**src/rtl/bus_arbiter.sv**
```systemverilog
// bus_arbiter
//   Decides which tri-state block may drive the shared 8-bit BUS. Grants are
//   registered and one-hot. One dead (turnaround) cycle separates a new grant
//   from its output-enable. Priority rotates round-robin after every ownership.
//   Locked ownership is capped at MAX_HOLD drive cycles by a watchdog.
//
// Ports
//   clk           : system clock, rising edge
//   rst_n         : asynchronous active-low reset
//   req[N_REQ]    : per-requester bus request (level)
//   lock[N_REQ]   : per-requester hold, meaningful only together with req
//   clear_timeout : synchronous clear of the sticky timeout flag
//   grant[N_REQ]  : registered one-hot grant, zero when idle
//   drive_en[N_REQ]: registered one-hot output-enable, zero or equal to grant
//   owner[IDX_W]  : index of the granted requester, zero when not busy
//   busy          : a grant is asserted
//   timeout       : sticky, an ownership was cut by the watchdog
//
// Handshake: req is a level request; the requester owns the bus for every
// cycle in which its drive_en bit is high, and releases it by dropping req
// (or lock, for a single beat). There is no back-pressure on the grant.
module bus_arbiter #(
    parameter int N_REQ    = 4,
    parameter int MAX_HOLD = 8,
    parameter int IDX_W    = 2
) (
    input  logic             clk,
    input  logic             rst_n,
    input  logic [N_REQ-1:0] req,
    input  logic [N_REQ-1:0] lock,
    input  logic             clear_timeout,
    output logic [N_REQ-1:0] grant,
    output logic [N_REQ-1:0] drive_en,
    output logic [IDX_W-1:0] owner,
    output logic             busy,
    output logic             timeout
);

    localparam int CNT_W = $clog2(MAX_HOLD) + 1;
    localparam logic [CNT_W-1:0] HOLD_LAST = CNT_W'(MAX_HOLD - 1);

    typedef enum logic [1:0] {IDLE, TURN, OWN} state_t;

    state_t           state, state_n;
    logic [N_REQ-1:0] grant_n, drive_n;
    logic [IDX_W-1:0] owner_n, ptr, ptr_n, arb_base, win;
    logic             busy_n, timeout_n, wd_cut, own_exit;
    logic [CNT_W-1:0] cnt, cnt_n;

    function automatic logic [IDX_W-1:0] next_idx(input logic [IDX_W-1:0] i);
        if (int'(i) == N_REQ - 1) return '0;
        return IDX_W'(int'(i) + 1);
    endfunction

    // First set bit of r, scanning upward from base and wrapping.
    function automatic logic [IDX_W-1:0] pick(input logic [N_REQ-1:0] r,
                                               input logic [IDX_W-1:0] base);
        logic [IDX_W-1:0] idx, w;
        logic             found;
        idx   = base;
        w     = '0;
        found = 1'b0;
        for (int k = 0; k < N_REQ; k++) begin
            if (!found && r[idx]) begin
                w     = idx;
                found = 1'b1;
            end
            idx = next_idx(idx);
        end
        return w;
    endfunction

    function automatic logic [N_REQ-1:0] onehot(input logic [IDX_W-1:0] i);
        return N_REQ'(1) << i;
    endfunction

    // On an ownership exit the pointer moves past the owner at the same edge
    // as the re-arbitration, so the scan already starts from owner+1.
    assign arb_base = (state == OWN) ? next_idx(owner) : ptr;
    assign win      = pick(req, arb_base);

    always_comb begin
        state_n  = state;
        grant_n  = grant;
        drive_n  = drive_en;
        owner_n  = owner;
        busy_n   = busy;
        ptr_n    = ptr;
        cnt_n    = cnt;
        wd_cut   = 1'b0;
        own_exit = 1'b0;
        case (state)
            IDLE: begin
                drive_n = '0;
                if (|req) begin
                    grant_n = onehot(win);
                    owner_n = win;
                    busy_n  = 1'b1;
                    state_n = TURN;
                end
            end
            TURN: begin
                if (!req[owner]) begin
                    grant_n = '0;
                    owner_n = '0;
                    busy_n  = 1'b0;
                    ptr_n   = next_idx(owner);
                    state_n = IDLE;
                end else begin
                    drive_n = grant;
                    cnt_n   = '0;
                    state_n = OWN;
                end
            end
            OWN: begin
                cnt_n    = cnt + CNT_W'(1);
                own_exit = !req[owner] || !lock[owner] || (cnt == HOLD_LAST);
                // Only a cut of a still-wanted locked ownership counts as a
                // watchdog event; a natural release on the last cycle does not.
                wd_cut   = req[owner] && lock[owner] && (cnt == HOLD_LAST);
                if (own_exit) begin
                    ptr_n   = next_idx(owner);
                    drive_n = '0;
                    cnt_n   = '0;
                    if (|req) begin
                        grant_n = onehot(win);
                        owner_n = win;
                        state_n = TURN;
                    end else begin
                        grant_n = '0;
                        owner_n = '0;
                        busy_n  = 1'b0;
                        state_n = IDLE;
                    end
                end
            end
            default: begin
                state_n = IDLE;
                grant_n = '0;
                drive_n = '0;
                owner_n = '0;
                busy_n  = 1'b0;
                cnt_n   = '0;
            end
        endcase
        // Set wins over a simultaneous clear.
        timeout_n = wd_cut | (timeout & ~clear_timeout);
    end

    always_ff @(posedge clk or negedge rst_n) begin
        if (!rst_n) begin
            state    <= IDLE;
            grant    <= '0;
            drive_en <= '0;
            owner    <= '0;
            busy     <= 1'b0;
            timeout  <= 1'b0;
            ptr      <= '0;
            cnt      <= '0;
        end else begin
            state    <= state_n;
            grant    <= grant_n;
            drive_en <= drive_n;
            owner    <= owner_n;
            busy     <= busy_n;
            timeout  <= timeout_n;
            ptr      <= ptr_n;
            cnt      <= cnt_n;
        end
    end

    a_grant_onehot0 : assert property (@(posedge clk) disable iff (!rst_n)
        $onehot0(grant));
    a_drive_subset : assert property (@(posedge clk) disable iff (!rst_n)
        (drive_en == '0) || (drive_en == grant));
    a_no_drive_on_new_grant : assert property (@(posedge clk) disable iff (!rst_n)
        ((grant != '0) && (grant != $past(grant))) |-> (drive_en == '0));

endmodule

```
**config.mk**
```make
export PLATFORM = ihp-sg13g2
export DESIGN_NAME = bus_arbiter
export DESIGN_NICKNAME = d
export VERILOG_FILES = /design/src/rtl/bus_arbiter.sv
export SDC_FILE = /design/constraint.sdc
export NUM_CORES = 1
export LEC_CHECK = 0
export BUFFER_PORTS_ARGS = -buffer_cell sg13g2_buf_4
export CORE_ASPECT_RATIO = 1.75
export CORE_MARGIN = 20
export CORE_UTILIZATION = 30
export CTS_BUF_LIST = sg13g2_buf_2 sg13g2_buf_4 sg13g2_buf_8
export DETAILED_ROUTE_END_ITERATION = 7
export GPL_ROUTABILITY_DRIVEN = 0
export PLACE_DENSITY = 0.52
export REMOVE_ABC_BUFFERS = 1
export SKIP_LAST_GASP = 1
export SLEW_MARGIN = 20
export SYNTH_ARGS = -nofsm -noshare
export SYNTH_HDL_FRONTEND = slang
export SYNTH_SLANG_ARGS = --single-unit
```
**constraint.sdc**
```tcl
create_clock -name clk -period 1.4 [get_ports clk]
set_clock_uncertainty 0.2 [all_clocks]
set_input_delay 0.14 -clock clk [delete_from_list [all_inputs] [get_ports clk]]
set_output_delay 0.14 -clock clk [all_outputs]
set_load 0.005 [all_outputs]
```
Word-level counts from Yosys, hierarchy flattened
Index checks and enable logic that the tools add are counted.
{"block": "op_classes", "n_eq_ne": 12, "n_addsub": 5, "n_lt_le_gt_ge": 5, "shift": 1, "muxes": 68, "bitwise_logic": 4, "reduce_logical": 21}
{"cell": "2-bit 2-to-1 mux", "count": 24}
{"cell": "4-bit 2-to-1 mux", "count": 8}
{"cell": "4-bit case mux with 3 select lines", "count": 2}
{"cell": "1-bit 2-to-1 mux", "count": 23}
{"cell": "2-bit by 3-bit less-than comparator with 1-bit output (second input constant)", "count": 5}
{"cell": "1-bit binary-select mux with 2-bit select", "count": 6}
{"cell": "2-bit case mux with 3 select lines", "count": 2}
{"cell": "2-bit by 1-bit equality test with 1-bit output (second input constant)", "count": 5}
{"cell": "2-bit by 1-bit adder with 2-bit output (second input constant)", "count": 4}
{"cell": "2-bit inequality test (second input constant)", "count": 4}
{"cell": "4-bit case mux with 2 select lines", "count": 1}
{"cell": "2-bit AND reduction", "count": 3}
{"cell": "3-bit AND reduction", "count": 2}
{"cell": "1-bit logical AND", "count": 5}
{"cell": "1-bit zero test", "count": 5}
{"cell": "4-bit by 1-bit adder with 4-bit output (second input constant)", "count": 1}
{"cell": "4-bit by 3-bit equality test with 1-bit output (second input constant)", "count": 1}
{"cell": "2-bit case mux with 2 select lines", "count": 1}
{"cell": "4-bit AND reduction", "count": 1}
{"cell": "4-bit OR reduction", "count": 1}
{"cell": "1-bit by 2-bit << shifter with 4-bit output (first input constant)", "count": 1}
{"cell": "1-bit case mux with 3 select lines", "count": 1}
{"cell": "2-bit equality test (second input constant)", "count": 1}
{"cell": "2-bit zero test", "count": 1}
{"cell": "6 further kinds", "count": 8}
{"block": "totals", "ff_bits": 20, "out_inout_bits": 12, "elab_cells": 124}

Logic depth before layout (Yosys ltp)
Gate-level depths: netlist (run 1).
{"block": "depth", "ltp_word": 21, "depth_mapped": 7, "mapped_depth_nobuf": 6}

Least setup slack after synthesis (run 1)
OpenSTA, ideal clock, no wires.
{"block": "synth_path", "path_kind": "reg2reg", "startpoint": "reg owner[0]", "endpoint": "reg owner[1]", "setup_slack_ns": 0.045, "setup_ns": 0.119, "synth_period_minus_slack_ns": 1.355, "path_buffers": 1, "stages_incl_launch_ff": 8, "arrival_ns": 1.036, "path_cell_list": "dfrbpq_1 > buf_16 > mux4_1 > nand2_2 > o21ai_1 > a21o_2 > and2_1 > a21o_1"}
{"block": "synth_via", "elab_chain_cells": 20, "elab_cells_between_ends": 53, "classes_between": "add/sub (4); eq/ne (6); mux (32); reduce/logical (11)"}
{"item": "start: declaration", "line_no": "34", "source": "output logic [IDX_W-1:0] owner,"}
{"item": "start signal: assignment", "line_no": "164", "source": "owner <= owner_n;"}
{"item": "branches (longest 20 deep; another with 2-bit by 1-bit adder with 2-bit output)"}
Parallel ways; which one is timed is not known. The select of a mux whose other input is x is not followed.
A chain may end at the register's enable or synchronous reset.

Worst setup path in the final report (run 1)
Ends and elaborated chain as after synthesis.

==> results of run 1 <==
## worst reg2reg max path: cells and delay by family, from the launching register on
kind                   cells  stage delay, ns
AOI/OAI and AO/OA          2            0.27
muxes                      1            0.26
DFF                        1            0.23
and+or+nand+nor            2            0.19
buffers and inverters      1            0.09
## final cells by class
type	instances	area, um2	area share [%]
clock buffer	5	72.6	2.72
inverter	12	65.3	2.45
multi-input combinational	91	987	37.1
sequential	20	983	36.9
timing repair buffer	47	555	20.8
## where the power goes
| group | switching (mW) | total, mW | internal (mW) |
|---|---|---|---|
| clock | 0.119 | 0.250 | 0.131 |
| combinational | 0.405 | 0.921 | 0.516 |
| sequential | 0.0981 | 1.12 | 1.02 |
| total | 0.621 | 2.29 | 1.67 |
## timing repair
action                     4_1_cts  5_1_grt
setup buffers                    4        3
hold endpoints to repair         7        0
setup endpoints to repair        7        8
pin swaps                        1        7
gates resized for setup          2        8
hold buffers                     2        0
## metrics by stage
step / area [um2] / utilization, % / setup slack [ns] / hold WS (ns)
2_1_floorplan: 2010 / - / 0.0121 / 0.0370
3_3_place_gp: 2450 / 37.1 / 0.00752 / 0.0878
3_5_place_dp: 2450 / 37.1 / -0.0443 / 0.0880
4_1_cts: 2600 / 39.3 / 0.0217 / 0.0993
6_report: 2660 / 40.3 / 0.0406 / 0.0966
5_1_grt: 2660 / 40.3 / -0.0291 / 0.125
## cell usage after synthesis, drive strengths merged
library cell / count / share of area [%]
nand3b: 2 / 1.2
dfrbpq: 20 / 47
mux4: 2 / 3.7
o21ai: 17 / 7.4
xor2: 1 / 0.70
and2: 6 / 2.7
buf: 2 / 2.9
a22oi: 2 / 1.0
nor2: 7 / 2.4
a21o: 9 / 5.6
nand2: 10 / 3.7
a221oi: 1 / 0.70
a21oi: 7 / 3.1
or2: 5 / 2.3
nor3: 2 / 0.87
inv: 12 / 3.1
nand2b: 7 / 3.1
nor2b: 4 / 1.9
nor4: 1 / 0.52
mux2: 5 / 4.5
nand3: 3 / 1.3
## cells by family after synthesis
family          synth area share, %
buf+inv                        6.04
mux                            8.14
flops                          47.2
compound gates                 17.8
xor+xnor                      0.700
simple gates                   20.0
## per-layer routing
layer	vias to the layer above	track usage (%)	routed length [um]
Metal2	477	10.7	2270
Metal5	-	0	0
Metal4	0	0	94
Metal1	549	-	-
Metal3	16	5.25	1670
## sequential cells by signal (all words and copies together), names as in the netlist
register and cells:
state 2, owner 2, cnt 4, drive_en 4, grant 4, busy 1
timeout 1, ptr 2
## worst min-delay path by stage
stage                                  from                      end  depth (start not counted)
finish                    timeout$_DFF_PN0_        timeout$_DFF_PN0_                          2
global route        drive_en[2]$_DFFE_PN0P_  drive_en[2]$_DFFE_PN0P_                          2
floorplan                             rst_n         busy$_DFFE_PN0P_                          0
global placement         cnt[2]$_DFFE_PN0P_       cnt[2]$_DFFE_PN0P_                          2
CTS                      cnt[3]$_DFFE_PN0P_       cnt[3]$_DFFE_PN0P_                          1
detailed placement       cnt[3]$_DFFE_PN0P_       cnt[3]$_DFFE_PN0P_                          1
==> flow_summary.ini, run 1 <==
[status]
status = finished clean

[routing]
vias_per_cell = 5.95
drt-pass1-iter-count = 4
drc = 0
postRouteAntennaNets = 0
wl_per_cell_um = 23.0
drt-total-wl_um = 4030
vias = 1042
drt_iter0_drc = 40

[setup_path]
cp.buffers_inverters = 1
crit_path_start_kind = flop
rr_worst_depth = 6
crit_type = flop to flop
crit_fanout = 7
r2r_end = owner[1]$_DFFE_PN0P_
critPathCapture = owner[1]$_DFFE_PN0P_
r2r-start = owner[0]$_DFFE_PN0P_
cpPeakStageDelay_ns = 0.26
critPathRequiredTime_ns = 1.27
arrival_ns = 1.23
cp-end-kind = flop
crit_chain = mux4_1 > buf_1 > and2_2 > a21o_2 > and2_1 > a21o_1
cp-startpoint = owner[0]$_DFFE_PN0P_
cp_top_family = compound AO/OA/AOI/OAI gates
path_depth = 6
r2r_setup_slack_ns = 0.04
crit_slowest_cell = mux4_1

[floorplanning]
chipHeight_um = 150
ios = 23
coreArea_um2 = 6600
start_util_pct = 31.4
placementRows = 28
tap_cells = 0
die-width_um = 103
die_area_um2 = 15400

[layout]
fin_nets = 188
final_cell_mix = buf_4 (27), buf_1 (19), dfrbpq_1 (18)
instances_no_fill = 175
drive_gt1_share_pct = 24.6
syn2layout_area_growth_pct = 28.4
num-fill-cells = 431
final_common_cell = buf_4
diodes = 0

[timing]
rsz0062_at_grt = yes
fmax_mhz = 736
finalHoldViolations = 0
layout_worst_path_cycle_share_pct = 97.1
final.setup.tns_ns = 0
period_minus_slack_ns = 1.36
setup_viol = 0
fanout_violations = 0
tightest_slew_ns = 0.265
slew-limit-headroom_pct = 89.4
finalMaxSlewViolations = 0

[clock_tree]
clk_pin_slew_ns = 0.04
cts_tree = done
root_buffer = buf_4
htreeDepth = 2
cts.sinks = 20
clock_latency_ns = 0.18
numCtsBuffers = 5
cts.path.max_buffers = 2

[power]
ir_drop_mv = 3.74
power.density_nw_per_um2 = 860
cellLeakagePower_nw = 260
fin_total_pwr_mw = 2.29

[grt]
gr-total-overflow = 0
antenna_found_initial = 0
grt_max_degree = 9
grt_pass1_wl_um = 6240
grt_util_all_layers_pct = 3.78
grt_pass1_vias = 1035

[placed_design]
port-buffer-count = 22
place_inst = 161
hpwl_um = 3280

[synth]
synth_cell_type_count = 28
synth_area_per_cell_um2 = 16.6
syn_area_um2 = 2070
synth_warnings = 1
yosysSeqAreaShare_pct = 47.2
ys_ff_latch = 20
syn_inst = 125

[job]
drv_cap = 0

[worst_hold_path]
hold_class = flop to flop
Power figures use the tool's default switching activity.
==> inputs of run 2 (changes only) <==
--- a/config.mk
+++ b/config.mk
@@ -19,3 +19,4 @@
 export SYNTH_ARGS = -nofsm -noshare
 export SYNTH_HDL_FRONTEND = slang
 export SYNTH_SLANG_ARGS = --single-unit
+export TNS_END_PERCENT = 10
==> constraint.sdc (replaced) <==
create_clock -name clk -period 1.6 [get_ports clk]
set_clock_uncertainty 0.2 [all_clocks]
set_input_delay 0.16 -clock clk [delete_from_list [all_inputs] [get_ports clk]]
set_output_delay 0.16 -clock clk [all_outputs]
set_load 0.005 [all_outputs]
==> run 2 against run 1 <==
Combinational power decreased by 26%. Sequential share of layout area increased by 2.4 points. Critical path depth unchanged. Critical path type unchanged. Largest power group unchanged.
==> flow_summary.ini, run 2 (synthesis gave the netlist of run 1 again) <==
[setup_path]
arrival_ns = 1.34
crit_slowest_cell = nand2b_1
crit_chain = nand2b_1 > mux2_1 > a22oi_1 > nand3b_1 > and2_1 > a21o_1
crit_type = flop to flop
crit_path_start_kind = flop
cp-end-kind = flop
cpPeakStageDelay_ns = 0.22
crit_fanout = 6
critPathRequiredTime_ns = 1.47

[timing]
rsz0062_at_grt = yes
fmax_mhz = 679
slew-limit-headroom_pct = 91.3
finalMaxSlewViolations = 0
finalHoldViolations = 0
setup_viol = 0
layout_worst_path_cycle_share_pct = 92.0
tightest_slew_ns = 0.218
fanout_violations = 0
period_minus_slack_ns = 1.47
holdWs_ns = 0.0901

[power]
power.density_nw_per_um2 = 760
fin_total_pwr_mw = 1.90
cellLeakagePower_nw = 271
ir_drop_mv = 7.68

[routing]
postRouteAntennaNets = 0
drt-total-wl_um = 4050
drt-pass1-iter-count = 4
vias = 982
vias_per_cell = 6.14
drt_iter0_drc = 42
drc = 0
wl_per_cell_um = 25.3

[layout]
final_common_cell = buf_4
drive_gt1_share_pct = 21.3
diodes = 0
instances_no_fill = 160
syn2layout_area_growth_pct = 20.5
final_cell_mix = buf_4 (27), dfrbpq_1 (19), o21ai_1 (17)
postLayoutCoreUtil_pct = 37.8
top_regs = cnt: 4 flops, drive_en: 4 flops, grant: 4 flops
postLayoutCellArea_um2 = 2500
num-fill-cells = 420
fin_nets = 173

[grt]
grt_max_degree = 9
grt_pass1_vias = 995
gr-total-overflow = 0
grt_pass1_wl_um = 6520
antenna_found_initial = 0
grt_util_all_layers_pct = 3.95

[floorplanning]
coreArea_um2 = 6600
tap_cells = 0
die-width_um = 103
die_area_um2 = 15400
start_util_pct = 31.4
chipHeight_um = 150
ios = 23
placementRows = 28

[clock_tree]
cts.path.max_buffers = 2
cts.sinks = 20
clock_latency_ns = 0.19
numCtsBuffers = 5
clk_pin_slew_ns = 0.04
htreeDepth = 2
cts_tree = done
root_buffer = buf_4

[status]
status = finished clean

[placed_design]
place_inst = 153
placed_area_um2 = 2390
hpwl_um = 3350
port-buffer-count = 22

[job]
drv_cap = 0

[worst_hold_path]
hold_class = flop to flop
==> run 2: final timing paths <==
path,slack [ns],cells past startpoint,from,end
min in group asynchronous,0.34,2,rst_n,grant[3]$_DFFE_PN0P_
worst min register to register,0.09,1,cnt[3]$_DFFE_PN0P_,cnt[3]$_DFFE_PN0P_
worst max register to register,0.13,6,state[0]$_DFFE_PN0P_,grant[2]$_DFFE_PN0P_
worst min-delay path,0.09,1,cnt[3]$_DFFE_PN0P_,cnt[3]$_DFFE_PN0P_
max in group asynchronous,0.46,4,rst_n,grant[2]$_DFFE_PN0P_
worst max-delay path,0.13,6,state[0]$_DFFE_PN0P_,grant[2]$_DFFE_PN0P_
==> run 2: final cells by class <==
type | instances | area, um2 | area share [%]
sequential | 20 | 982 | 39.3
multi-input combinational | 91 | 969 | 38.8
timing repair buffer | 32 | 410 | 16.4
clock buffer | 5 | 72.6 | 2.90
inverter | 12 | 65.3 | 2.61
==> run 2: report_power, final <==
part	switching (mW)	internal (mW)
combinational	0.312	0.370
clock	0.103	0.115
sequential	0.108	0.892
==> run 2: through the flow <==
stage                     setup TNS [ns]  worst slack (ns)
after floorplan                        0             0.212
after global placement                 0             0.136
after detailed placement               0            0.0941
after CTS                              0            0.0668
after global routing            -0.00853          -0.00853
final                                  0             0.128
==> run 2: repair_timing <==
action,CTS,global route
resized for setup,0,1
endpoints found under the hold margin,4,0
hold buffers,2,0
setup endpoints to repair,0,3
setup buffers,0,0
==> run 2: critical path: cells and delay by family (launching register included) <==
kind / cells / cell delay (ns)
AOI/OAI and AO/OA: 2 / 0.21
DFF: 1 / 0.19
muxes: 1 / 0.22
and+or+nand+nor: 3 / 0.53
==> run 2: per-layer routing <==
| layer | wire (um) | part of all wire [%] | GRT usage (%) |
|---|---|---|---|
| Metal5 | 0 | 0 | 0 |
| Metal4 | 137 | 3.4 | 0.195 |
| Metal3 | 1620 | 40 | 5.25 |
| Metal2 | 2290 | 56 | 11.3 |
==> inputs of run 3 (changes only) <==
--- a/config.mk
+++ b/config.mk
@@ -7,7 +7,6 @@
 export LEC_CHECK = 0
 export BUFFER_PORTS_ARGS = -buffer_cell sg13g2_buf_4
 export CORE_ASPECT_RATIO = 1.75
-export CORE_MARGIN = 20
 export CORE_UTILIZATION = 30
 export CTS_BUF_LIST = sg13g2_buf_2 sg13g2_buf_4 sg13g2_buf_8
 export DETAILED_ROUTE_END_ITERATION = 7
==> constraint.sdc (replaced) <==
create_clock -name clk -period 1.4 [get_ports clk]
set_clock_uncertainty 0.2 [all_clocks]
set_input_delay 0.14 -clock clk [delete_from_list [all_inputs] [get_ports clk]]
set_output_delay 0.14 -clock clk [all_outputs]
set_load 0.005 [all_outputs]
==> run 3 against run 2 <==
The run now ends with negative setup slack unresolved. Count of clock-buffer cells in the layout is the same. Highest routed layer unchanged. Utilization up 1.7 points. First-iteration DRC count rose by 31%. Worst hold slack improved by 0.0034 ns.
==> flow_summary.ini, run 3 (synthesis gave the netlist of run 1 again) <==
[floorplanning]
chipHeight_um = 145
die-width_um = 97.9
tap_cells = 0
ios = 23
die_area_um2 = 14200
coreArea_um2 = 6600
start_util_pct = 31.4
placementRows = 28

[routing]
drc = 0
wl_per_cell_um = 23.4
drt_iter0_drc = 55
wl_metal3_um = 1610
wl_metal2_um = 2330
wl_metal4_um = 91
postRouteAntennaNets = 0
drt-pass1-iter-count = 4
vias_per_cell = 5.97
drt-total-wl_um = 4030
vias = 1026

[setup_path]
critPathRequiredTime_ns = 1.27
cp-startpoint = owner[0]$_DFFE_PN0P_
r2r-start = owner[0]$_DFFE_PN0P_
arrival_ns = 1.29
critPathCapture = grant[2]$_DFFE_PN0P_
r2r_setup_slack_ns = -0.01
crit_type = flop to flop
crit_chain = mux4_1 > nand2_2 > o21ai_1 > a21o_2 > and2_1 > a21o_1
crit_path_start_kind = flop
crit_fanout = 7
crit_slowest_cell = mux4_1
rr_worst_depth = 6
cpPeakStageDelay_ns = 0.30
r2r_end = grant[2]$_DFFE_PN0P_
cp-end-kind = flop

[clock_tree]
cts.path.max_buffers = 2
cts.sinks = 20
root_buffer = buf_4
cts_tree = done
clock_latency_ns = 0.19
clk_pin_slew_ns = 0.04
htreeDepth = 2
postCtsSetupBuffers = 0
numCtsBuffers = 5

[grt]
grt_pass1_vias = 1047
grt_max_degree = 9
grt_pass1_wl_um = 6650
grt_util_all_layers_pct = 4.42
antenna_found_initial = 0
gr-total-overflow = 0

[job]
drv_cap = 0

[timing]
fmax_mhz = 708
final.setup.tns_ns = -0.0331
finalMaxSlewViolations = 0
period_minus_slack_ns = 1.41
tightest_slew_ns = 0.230
rsz0062_at_grt = yes
finalHoldViolations = 0
slew-limit-headroom_pct = 90.8
setup_viol = 3
fanout_violations = 0
finalWorstSetupSlack_ns = -0.0128
layout_worst_path_cycle_share_pct = 101

[layout]
syn2layout_area_growth_pct = 25.9
drive_gt1_share_pct = 21.5
top_regs = cnt: 4 flops, drive_en: 4 flops, grant: 4 flops
final_cell_mix = buf_4 (27), dfrbpq_1 (19), buf_1 (19)
fin_nets = 185
diodes = 0
final_common_cell = buf_4
postLayoutCoreUtil_pct = 39.5

[status]
violations = negative setup slack
status = finished, violations left

[placed_design]
preCtsSetupSlack_ns = -0.0983
hpwl_um = 3250
port-buffer-count = 22

[power]
ir_drop_mv = 4.40
fin_total_pwr_mw = 2.25
power.density_nw_per_um2 = 863
cellLeakagePower_nw = 263

[worst_hold_path]
hold_class = flop to flop
## run 3: cell types whose count changed in the layout (fill, tap and decap cells not counted)
cell and change:
nor2_2 +1, nand2b_2 +1, nor2_1 -1, nand2b_1 -1
buf_8 +1, buf_1 +11
## run 3: per-stage QoR
step,area (um2),cells,hold WS [ns]
finish,2610,172,0.0935
global route,2610,172,0.108
CTS,2610,172,0.0961
detailed placement,2490,165,0.0832
global placement,2490,165,0.0793
floorplan,2010,123,0.0370
## run 3: metal layers
metal   up-vias  part of all wire, %  track usage, %
Metal4        0                  2.3               0
Metal3       23                   40            6.08
Metal2      461                   58            12.2
Metal1      542                    -               -
Metal5        -                    0               0
## run 3: worst min-delay path by stage
stage / from / to / slack, ns / depth (start not counted)
2_1_floorplan: rst_n / busy$_DFFE_PN0P_ / 0.04 / 0
3_3_place_gp: cnt[3]$_DFFE_PN0P_ / cnt[3]$_DFFE_PN0P_ / 0.08 / 1
3_5_place_dp: cnt[3]$_DFFE_PN0P_ / cnt[3]$_DFFE_PN0P_ / 0.08 / 1
4_1_cts: cnt[3]$_DFFE_PN0P_ / cnt[3]$_DFFE_PN0P_ / 0.1 / 1
5_1_grt: cnt[3]$_DFFE_PN0P_ / cnt[3]$_DFFE_PN0P_ / 0.11 / 1
6_report: timeout$_DFF_PN0_ / timeout$_DFF_PN0_ / 0.09 / 2
## run 3: repair_timing
| item | CTS | global route |
|---|---|---|
| hold buffers | 2 | 0 |
| pin swaps | 2 | 1 |
| endpoints found under the setup margin | 14 | 14 |
| gates resized for setup | 2 | 1 |
| endpoints found under the hold margin | 5 | 0 |
## run 3: layout make-up
class | instances | area, um2
inverter | 12 | 65.3
timing repair buffer | 44 | 513
clock buffer | 5 | 72.6
sequential | 20 | 982
fill | 432 | 3990
multi-input combinational | 91 | 978
## run 3: worst max-delay path, delay by kind of cell, from the launching register on
family	cells	cell delay, ns
AO/OA/AOI/OAI	3	0.41
flip-flops	1	0.24
multiplexers	1	0.30
AND/OR/NAND/NOR	2	0.16
## run 3: where the power goes
| group | switching [mW] | internal, mW |
|---|---|---|
| Combinational | 0.391 | 0.490 |
| Sequential | 0.0983 | 1.02 |
| Clock | 0.124 | 0.131 |
| Total | 0.614 | 1.64 |
